===== config.mk =====
export PLATFORM = ihp-sg13g2
export DESIGN_NAME = truth_table_sweeper_flat
export DESIGN_NICKNAME = d
export VERILOG_FILES = /design/src/rtl/truth_table_sweeper_if.sv /design/src/rtl/truth_table_sweeper.sv /design/src/flat_wrapper.sv
export SDC_FILE = /design/constraint.sdc
export NUM_CORES = 1
export LEC_CHECK = 0
export BUFFER_PORTS_ARGS = -buffer_cell sg13g2_buf_2
export CAP_MARGIN = 40
export CORE_MARGIN = 22
export CORE_UTILIZATION = 37
export DETAILED_ROUTE_END_ITERATION = 10
export GPL_ROUTABILITY_DRIVEN = 1
export PLACE_DENSITY = 0.56
export SLEW_MARGIN = 10
export SYNTH_ARGS = -nofsm -noshare
export SYNTH_HDL_FRONTEND = slang
export SYNTH_SLANG_ARGS = --single-unit

===== constraint.sdc =====
create_clock -name clk -period 1.1 [get_ports clk]
set_clock_uncertainty 0.2 [all_clocks]
set_input_delay 0.165 -clock clk [delete_from_list [all_inputs] [get_ports clk]]
set_output_delay 0.165 -clock clk [all_outputs]
set_load 0.005 [all_outputs]

===== src/rtl/truth_table_sweeper_if.sv =====
// Purpose: command/status bundle between a truth-table sweeper and its harness.
// Latency: none, wires only.
// Backpressure: none; start/abort are single-cycle requests, status is level/pulse.
//
// Signals:
//   start, abort      harness -> sweeper requests
//   dut_out           gate-under-test output, combinational from drive
//   drive             sweeper -> gate input code
//   busy, done        sweep status (done is a one-cycle pulse)
//   table_out, pass,  observed truth table and comparison results
//   mismatch
interface truth_table_sweeper_if #(
   parameter int N_IN = 3
);
   logic                 start;
   logic                 abort;
   logic                 dut_out;
   logic [N_IN-1:0]      drive;
   logic                 busy;
   logic                 done;
   logic [2**N_IN-1:0]   table_out;
   logic                 pass;
   logic [2**N_IN-1:0]   mismatch;

   // harness side: issues requests, models the gate, observes results
   modport master (
      output start, abort, dut_out,
      input  drive, busy, done, table_out, pass, mismatch
   );

   // sweeper side
   modport slave (
      input  start, abort, dut_out,
      output drive, busy, done, table_out, pass, mismatch
   );
endinterface


===== src/rtl/truth_table_sweeper.sv =====
// Purpose: sweeps every input code of an N_IN-input gate, records its truth table, compares to EXPECTED.
// Latency: done pulses 2**N_IN*(SETTLE_CYCLES+1)+1 clocks after the cycle start is accepted.
// Backpressure: none; start is ignored unless IDLE, abort (DRIVE/SAMPLE only) wins over start.
//
// Ports:
//   clk, rst_n   clock (rising edge) and asynchronous active-low reset
//   bus          truth_table_sweeper_if slave: start/abort/dut_out in,
//                drive/busy/done/table_out/pass/mismatch out (all registered)
module truth_table_sweeper #(
   parameter int                   N_IN          = 3,
   parameter int                   SETTLE_CYCLES = 4,
   parameter logic [2**N_IN-1:0]   EXPECTED      = 8'h5B
) (
   input  logic                    clk,
   input  logic                    rst_n,
   truth_table_sweeper_if.slave    bus
);

   localparam int W = 2**N_IN;

   if (SETTLE_CYCLES < 1 || SETTLE_CYCLES > 255) begin : g_bad_settle
      $error("truth_table_sweeper: SETTLE_CYCLES must be in 1..255");
   end

   typedef enum logic [1:0] {
      IDLE   = 2'd0,
      DRIVE  = 2'd1,
      SAMPLE = 2'd2,
      DONE   = 2'd3
   } state_t;

   state_t            state_q;
   logic [N_IN:0]     idx_q;       // one spare bit so the last code never wraps
   logic [7:0]        settle_q;
   logic [N_IN-1:0]   drive_q;
   logic              busy_q;
   logic              done_q;
   logic              pass_q;
   logic [W-1:0]      table_q;
   logic [W-1:0]      mismatch_q;
   logic [W-1:0]      table_d;
   logic              last_idx;

   assign last_idx = (idx_q == (N_IN+1)'(W-1));

   // Table including the bit being sampled this cycle, so the verdict can be
   // registered on the same edge that enters DONE.
   always_comb begin
      table_d = table_q;
      table_d[idx_q[N_IN-1:0]] = bus.dut_out;
   end

   always_ff @(posedge clk or negedge rst_n) begin
      if (!rst_n) begin
         state_q    <= IDLE;
         idx_q      <= '0;
         settle_q   <= '0;
         drive_q    <= '0;
         busy_q     <= 1'b0;
         done_q     <= 1'b0;
         pass_q     <= 1'b0;
         table_q    <= '0;
         mismatch_q <= '0;
      end else begin
         done_q <= 1'b0;
         case (state_q)
            IDLE: begin
               if (bus.start && !bus.abort) begin
                  state_q    <= DRIVE;
                  idx_q      <= '0;
                  drive_q    <= '0;
                  settle_q   <= 8'd1;
                  busy_q     <= 1'b1;
                  table_q    <= '0;
                  pass_q     <= 1'b0;
                  mismatch_q <= '0;
               end
            end
            DRIVE: begin
               if (bus.abort) begin
                  state_q  <= IDLE;
                  idx_q    <= '0;
                  settle_q <= '0;
                  drive_q  <= '0;
                  busy_q   <= 1'b0;
                  pass_q   <= 1'b0;
               end else if (settle_q == 8'(SETTLE_CYCLES)) begin
                  state_q <= SAMPLE;
               end else begin
                  settle_q <= settle_q + 8'd1;
               end
            end
            SAMPLE: begin
               // The sample of the current code is kept even when aborting,
               // so an aborted table holds every code reached so far.
               table_q  <= table_d;
               settle_q <= '0;
               if (bus.abort) begin
                  state_q <= IDLE;
                  idx_q   <= '0;
                  drive_q <= '0;
                  busy_q  <= 1'b0;
                  pass_q  <= 1'b0;
               end else if (last_idx) begin
                  state_q    <= DONE;
                  busy_q     <= 1'b0;
                  done_q     <= 1'b1;
                  pass_q     <= (table_d == EXPECTED);
                  mismatch_q <= table_d ^ EXPECTED;
               end else begin
                  state_q  <= DRIVE;
                  idx_q    <= idx_q + (N_IN+1)'(1);
                  drive_q  <= idx_q[N_IN-1:0] + N_IN'(1);
                  settle_q <= 8'd1;
               end
            end
            DONE: begin
               state_q <= IDLE;
            end
            default: begin
               state_q <= IDLE;
            end
         endcase
      end
   end

   assign bus.drive     = drive_q;
   assign bus.busy      = busy_q;
   assign bus.done      = done_q;
   assign bus.table_out = table_q;
   assign bus.pass      = pass_q;
   assign bus.mismatch  = mismatch_q;

endmodule


===== src/flat_wrapper.sv =====
// flat-port wrapper written by rule: the top's interface ports become plain ports
module truth_table_sweeper_flat 
#(
   parameter int                   N_IN          = 3,
   parameter int                   SETTLE_CYCLES = 4,
   parameter logic [2**N_IN-1:0]   EXPECTED      = 8'h5B
)
  (clk, rst_n, bus_start, bus_abort, bus_dut_out, bus_drive, bus_busy, bus_done, bus_table_out, bus_pass, bus_mismatch);
  truth_table_sweeper_if #(.N_IN(N_IN)) bus_i ();
  input  logic clk;
  input  logic rst_n;
  input wire logic [$bits(bus_i.start)-1:0] bus_start;
  input wire logic [$bits(bus_i.abort)-1:0] bus_abort;
  input wire logic [$bits(bus_i.dut_out)-1:0] bus_dut_out;
  output wire logic [$bits(bus_i.drive)-1:0] bus_drive;
  output wire logic [$bits(bus_i.busy)-1:0] bus_busy;
  output wire logic [$bits(bus_i.done)-1:0] bus_done;
  output wire logic [$bits(bus_i.table_out)-1:0] bus_table_out;
  output wire logic [$bits(bus_i.pass)-1:0] bus_pass;
  output wire logic [$bits(bus_i.mismatch)-1:0] bus_mismatch;
  assign bus_i.start = bus_start;
  assign bus_i.abort = bus_abort;
  assign bus_i.dut_out = bus_dut_out;
  assign bus_drive = bus_i.drive;
  assign bus_busy = bus_i.busy;
  assign bus_done = bus_i.done;
  assign bus_table_out = bus_i.table_out;
  assign bus_pass = bus_i.pass;
  assign bus_mismatch = bus_i.mismatch;
  truth_table_sweeper #(.N_IN(N_IN), .SETTLE_CYCLES(SETTLE_CYCLES), .EXPECTED(EXPECTED)) u_core (.clk(clk), .rst_n(rst_n), .bus(bus_i));
endmodule

==> results of run 1 <==
through the flow:
step	instances	setup TNS, ns
5_1_grt	347	-4.20
3_5_place_dp	305	-3.62
2_1_floorplan	215	-0.423
4_1_cts	333	-1.62
6_report	347	-2.28
3_3_place_gp	305	-3.76
flip-flops by register name (all words and copies together), names as in the netlist:
signal / flops
u_core.state_q: 2
u_core.bus.mismatch: 8
u_core.bus.pass: 1
u_core.settle_q: 8
u_core.bus.busy: 1
u_core.idx_q: 4
u_core.bus.done: 1
u_core.bus.table_out: 8
tightest hold or removal path, cell delays in order:
cell,delay [ns]
buf_2,0.09
nor4_2,0.06
buf_1,0.08
final cells by class:
class / count / area, µm² / share of cell area, %
multi-input cells: 157 / 1680 / 36.1
flip-flops and latches: 33 / 1620 / 34.9
repair buffers: 131 / 1120 / 24.2
clock buffers: 9 / 131 / 2.81
inverters: 10 / 54.4 / 1.17
clock inverters: 7 / 38.1 / 0.820
cells by family after synthesis:
group | synth area share [%]
AO/OA/AOI/OAI | 14.1
XOR/XNOR | 2.57
buffers and inverters | 6.54
flip-flops | 47.8
multiplexers | 3.22
AND/OR/NAND/NOR | 25.8
worst max path at each step:
stage          slack (ns)                                  to  cells past startpoint                     startpoint
6_report            -0.14      u_core.settle_q[3]$_DFFE_PN0P_                      8  u_core.state_q[1]$_DFFE_PN0P_
3_3_place_gp        -0.19  u_core.bus.mismatch[1]$_DFFE_PN0P_                      6    u_core.idx_q[0]$_DFFE_PN0P_
4_1_cts             -0.11  u_core.bus.mismatch[3]$_DFFE_PN0P_                      7    u_core.idx_q[0]$_DFFE_PN0P_
3_5_place_dp        -0.19  u_core.bus.mismatch[1]$_DFFE_PN0P_                      6    u_core.idx_q[0]$_DFFE_PN0P_
2_1_floorplan       -0.10  u_core.bus.mismatch[3]$_DFFE_PN0P_                      6    u_core.idx_q[0]$_DFFE_PN0P_
5_1_grt             -0.18      u_core.settle_q[3]$_DFFE_PN0P_                      8  u_core.state_q[0]$_DFFE_PN0P_
metal layers:
| metal | wire, µm | part of all wire, % |
|---|---|---|
| Metal2 | 4080 | 54 |
| Metal3 | 3360 | 44 |
| Metal4 | 182 | 2.4 |
| Metal5 | 0 | 0 |
cell usage in the layout (no fill, tap or decap), drive strengths merged:
cell         instances
and3                 1
a21oi                4
and2                 5
nand3                8
or2                  2
buf                138
a221oi               2
inv                 17
nand3b               1
nand4                5
a22oi                9
a21o                 9
o21ai               22
nor2b                9
dlygate4sd3          2
nand2               25
dfrbpq              33
nor4                 3
nand2b              10
nor2                19
nor3                 9
mux2                 6
and4                 2
xor2                 6
what timing repair did:
item | 4_1_cts | 5_1_grt
endpoints found under the setup margin | 34 | 34
hold endpoints to repair | 5 | 1
setup buffers | 10 | 15
gates resized for setup | 27 | 19
pin swaps | 16 | 17
report_power, final:
| part | switching (mW) | internal (mW) |
|---|---|---|
| logic | 0.136 | 0.124 |
| clock network | 0.310 | 0.319 |
| registers | 0.0143 | 1.65 |
| total | 0.461 | 2.10 |
==> run_results.csv, run 1 <==
group,metric,value,unit
setup_path,crit_path_end_kind,"register",
setup_path,path_cells,"buf_2 -> and2_2 -> nor2_2 -> buf_1 -> buf_1 -> nand3_1 -> xor2_1 -> nor2_1",
setup_path,rr_startpoint,"u_core.state_q[1]$_DFFE_PN0P_",
sta,setup_slack,-0.139,ns
setup_path,reg2reg_depth,8,
detailed_routing,routed_wl,7630,µm
die,num_rows,25,
global_route,grt_first_pass_wirelength,11800,µm
sta,relSlewSlack,92.4,%
clocking,cts-root-buf,"buf_4",
placed_design,port_buffers,26,
sta,rsz0062_at_grt,"yes",
setup_path,rrSetupSlack,-0.14,ns
placed_design,place_congestion,0.504,
global_route,grt_pass1_vias,1943,
setup_path,crit_family,"simple AND/OR/NAND/NOR gates",
setup_path,critPathKind,"reg -> reg",
logic_synthesis,syn_nets,220,
logic_synthesis,ys_top_cells_by_area,"dfrbpq_1 (48%), o21ai_1 (5.9%), nand2_1 (5.4%)",
global_route,grt_use_metal4,0,%
die,die_width,140,µm
worst_hold_path,hold_end,"u_core.bus.done$_DFF_PN0_",
logic_synthesis,synth-seq-area-share,47.8,%
clocking,clockBufferDepth,2,
logic_synthesis,yosysMostFrequentCell,"dfrbpq_1",
finish,utilization,51.5,%
sta,finalHoldViolCount,0,
clocking,clk_pin_slew,0.04,ns
sta,max_freq,0.807,GHz
detailed_routing,wl_per_cell,22.0,µm
clocking,cts_buffers,9,
clocking,cts_tree,"done",
sta,drv_fanout,0,
global_route,overflow,0,
global_route,use_metal2,14.1,%
sta,worst_pin_slew,0.190,ns
setup_path,cp_slowest_cell,"dfrbpq_2",
logic_synthesis,synthFlopType,"dfrbpq_1",
power,totalPowerFinal,2.56,mW
placed_design,place_area,4080,µm²
finish,nets,347,
logic_synthesis,synth_common_cells,"dfrbpq_1 (33), nand2_1 (25), o21ai_1 (22), nor2_1 (19)",
logic_synthesis,ys_ff_latch,33,
flow_run,drv_cap,0,
global_route,grt_max_degree,9,
logic_synthesis,syn-cell-area,3380,µm²
logic_synthesis,syn_inst,215,
setup_path,crit_fanout,5,
power,vdd_drop_max,4330,µV
worst_hold_path,holdCritPathClass,"in -> reg",
logic_synthesis,yosysWarnings,1,
worst_hold_path,worstHoldStart,"bus_abort",
logic_synthesis,ys_types,29,
run_status,violations,"setup timing",
power,power_density,550,nW/µm²
die,die-area,19500,µm²
finish,drive_gt1_share,28.2,%
global_route,grt_use_total,5.52,%
die,die_h,140,µm
global_route,grtUsagemetal3,8.65,%
clocking,clock_latency,0.22,ns
run_status,outcome,"finished, violations left",
die,nWellTaps,0,
finish,synthToLayoutAreaGrowth,37.4,%
die,core_area,9030,µm²
die,start_util,37.5,%
setup_path,cp-start-kind,"register",
clocking,h-tree-depth,3,
sta,min_period,1.24,ns
detailed_routing,vias,1905,
sta,finalSetupViolations,29,
logic_synthesis,yosysTopAreaCellShare,47.8,%
sta,holdWs,0.00879,ns
detailed_routing,dr.pass1.iters,6,
finish,nFillCells,560,
detailed_routing,drtAntennaViolNets,0,
die,ios,27,
placed_design,dpl.hpwl,5640,µm
detailed_routing,drtIter0Drc,121,
sta,finalMaxSlewViolations,0,
placed_design,pre_cts_slack,-0.187,ns
detailed_routing,vias_per_cell,5.49,
global_route,top_usage_layer,"Metal2",
finish,diodes,0,
power,power.leakage,292,nW
setup_path,max_stage_delay,0.20,ns
sta,period_share,113,%
logic_synthesis,synth_top_cell_by_area,"dfrbpq_1",
setup_path,reg2reg_to,"u_core.settle_q[3]$_DFFE_PN0P_",
clocking,clock-sinks,33,
setup_path,worstPathArrival,1.14,ns
setup_path,crit_top_cell,"buf_1",
global_route,antenna_found_initial,0,
clocking,cts_hold_buf,2,
finish,fin_area,4650,µm²
worst_hold_path,whs_path_depth,3,
logic_synthesis,synth_area_per_cell,15.7,µm²
detailed_routing,drc_errors,0,
setup_path,cp_num_buf_inv,3,
setup_path,crit_required,1.00,ns
No activity file was read; power rests on OpenSTA's default activity.
==> run 2: changes to the inputs <==
CORE_ASPECT_RATIO = 0.5   (was unset)
CTS_CLUSTER_SIZE = 8   (was unset)
==> run 2 against run 1 <==
  * Combinational power is essentially flat
  * Largest power group unchanged
  * Clock power grew 0.8%
  * The run still ends with setup timing unresolved
  * Cell count shrank 2.6%
  * Setup slack gained 0.027 ns
==> run_results.csv, run 2 (synthesis gave the netlist of run 1 again) <==
group,metric,value,unit
run_status,outcome,"finished, violations left",
run_status,violations,"setup timing",
clocking,cts-root-buf,"buf_4",
finish,layout_common_cells,"buf_1 (62), buf_2 (43), dfrbpq_1 (28)",
detailed_routing,drtIter0Drc,85,
setup_path,critPathKind,"reg -> reg",
die,die_h,112,µm
placed_design,pre_cts_slack,-0.148,ns
clocking,cts_tree,"done",
finish,diodes,0,
detailed_routing,wl_metal2,3890,µm
placed_design,port_buffers,26,
die,die-area,20000,µm²
placed_design,place_congestion,0.453,
setup_path,crit_path_end_kind,"register",
sta,relSlewSlack,92.0,%
setup_path,cp-start-kind,"register",
power,totalPowerFinal,2.56,mW
detailed_routing,vias,1858,
sta,drv_fanout,0,
sta,finalSetupViolations,26,
global_route,antenna_found_initial,0,
worst_hold_path,holdCritPathClass,"reg -> reg",
setup_path,crit_required,1.01,ns
finish,nets,338,
sta,setup_slack,-0.112,ns
setup_path,worstPathArrival,1.13,ns
detailed_routing,routed_wl,7080,µm
sta,finalMaxSlewViolations,0,
sta,max_freq,0.825,GHz
clocking,clock_latency,0.23,ns
detailed_routing,vias_per_cell,5.50,
sta,setup-tns-final,-1.44,ns
detailed_routing,dr_wl_metal4,88,µm
setup_path,rrSetupSlack,-0.11,ns
global_route,grt_pass1_vias,1988,
global_route,grt_max_degree,9,
die,start_util,39.0,%
detailed_routing,wl_metal3,3100,µm
flow_run,drv_cap,0,
setup_path,crit_fanout,8,
detailed_routing,dr.pass1.iters,4,
power,power_density,544,nW/µm²
sta,period_share,110,%
finish,synthToLayoutAreaGrowth,39.1,%
setup_path,cp_slowest_cell,"dfrbpq_2",
setup_path,max_stage_delay,0.20,ns
clocking,cts_buffers,9,
clocking,h-tree-depth,3,
detailed_routing,drc_errors,0,
sta,finalHoldViolCount,0,
clocking,clock-sinks,33,
detailed_routing,route.top_layer_used,"Metal4",
sta,min_period,1.21,ns
global_route,grt_use_total,5.07,%
die,nWellTaps,0,
power,power.leakage,273,nW
clocking,clockBufferDepth,2,
global_route,overflow,0,
detailed_routing,wl_per_cell,20.9,µm
setup_path,crit_top_cell,"buf_8",
sta,worst_pin_slew,0.202,ns
global_route,grt_first_pass_wirelength,11600,µm
power,vdd_drop_max,6080,µV
sta,rsz0062_at_grt,"yes",
setup_path,path_cells,"nand3_1 -> buf_4 -> nor3_2 -> o21ai_1 -> buf_2 -> buf_8 -> buf_8 -> a21o_1",
finish,final_common_cell,"buf_1",
die,ios,27,
die,core_area,8670,µm²
die,num_rows,17,
placed_design,dpl.hpwl,5470,µm
detailed_routing,drtAntennaViolNets,0,
finish,drive_gt1_share,29.3,%
clocking,clk_pin_slew,0.04,ns
die,die_width,179,µm
==> run 2: changes by cell type in the layout (fill, tap and decap cells not counted), sizes merged <==
cell and delta:
buf -10, dlygate4sd3 +1
==> run 2: critical path: cells and delay by family (launching register included) <==
kind	cells	cell delay (ns)
compound gates	2	0.18
buf+inv	4	0.36
flops	1	0.20
simple gates	2	0.17
==> run 2: routing by layer <==
| layer | track usage [%] | vias to the layer above |
|---|---|---|
| Metal1 | - | 1004 |
| Metal2 | 12.5 | 834 |
| Metal3 | 8.30 | 20 |
| Metal4 | 0 | 0 |
| Metal5 | 0 | - |
==> run 2: worst paths after layout <==
path,cells after the start,end,startpoint
worst max-delay path,8,u_core.bus.mismatch[4]$_DFFE_PN0P_,u_core.idx_q[0]$_DFFE_PN0P_
worst min-delay path,2,u_core.bus.mismatch[2]$_DFFE_PN0P_,u_core.bus.mismatch[2]$_DFFE_PN0P_
worst max register to register,8,u_core.bus.mismatch[4]$_DFFE_PN0P_,u_core.idx_q[0]$_DFFE_PN0P_
worst min register to register,2,u_core.bus.mismatch[2]$_DFFE_PN0P_,u_core.bus.mismatch[2]$_DFFE_PN0P_
max in group asynchronous,4,u_core.idx_q[3]$_DFFE_PN0P_,rst_n
min in group asynchronous,2,u_core.bus.busy$_DFFE_PN0P_,rst_n
==> run 2: power breakdown <==
part / total [mW] / switching, mW / internal, mW
sequential: 1.67 / 0.0131 / 1.65
clock: 0.634 / 0.315 / 0.319
combinational: 0.262 / 0.127 / 0.134
total: 2.56 / 0.455 / 2.11
==> run 2: timing repair <==
| item | CTS | global route |
|---|---|---|
| resized for setup | 30 | 15 |
| hold endpoints to repair | 6 | 0 |
| setup endpoints to repair | 32 | 33 |
| setup buffers | 12 | 2 |
| pin swaps | 18 | 13 |
| hold buffers | 3 | 0 |
==> run 2: area by class of cell <==
type / count / area (µm²)
Clock buffer: 9 / 131
Multi-Input combinational cell: 157 / 1680
Clock inverter: 7 / 38.1
Sequential cell: 33 / 1630
Inverter: 10 / 54.4
Fill cell: 508 / 3960
Timing Repair Buffer: 122 / 1180
==> run 2: stage by stage <==
stage	util (%)	hold slack, ns	instances	instance area [µm²]
floorplan	-	0.0620	215	3410
global placement	48.5	0.0738	308	4200
detailed placement	48.5	0.0765	308	4200
CTS	53.7	0.0641	339	4660
global route	54.3	0.0975	338	4710
finish	54.3	0.0831	338	4710
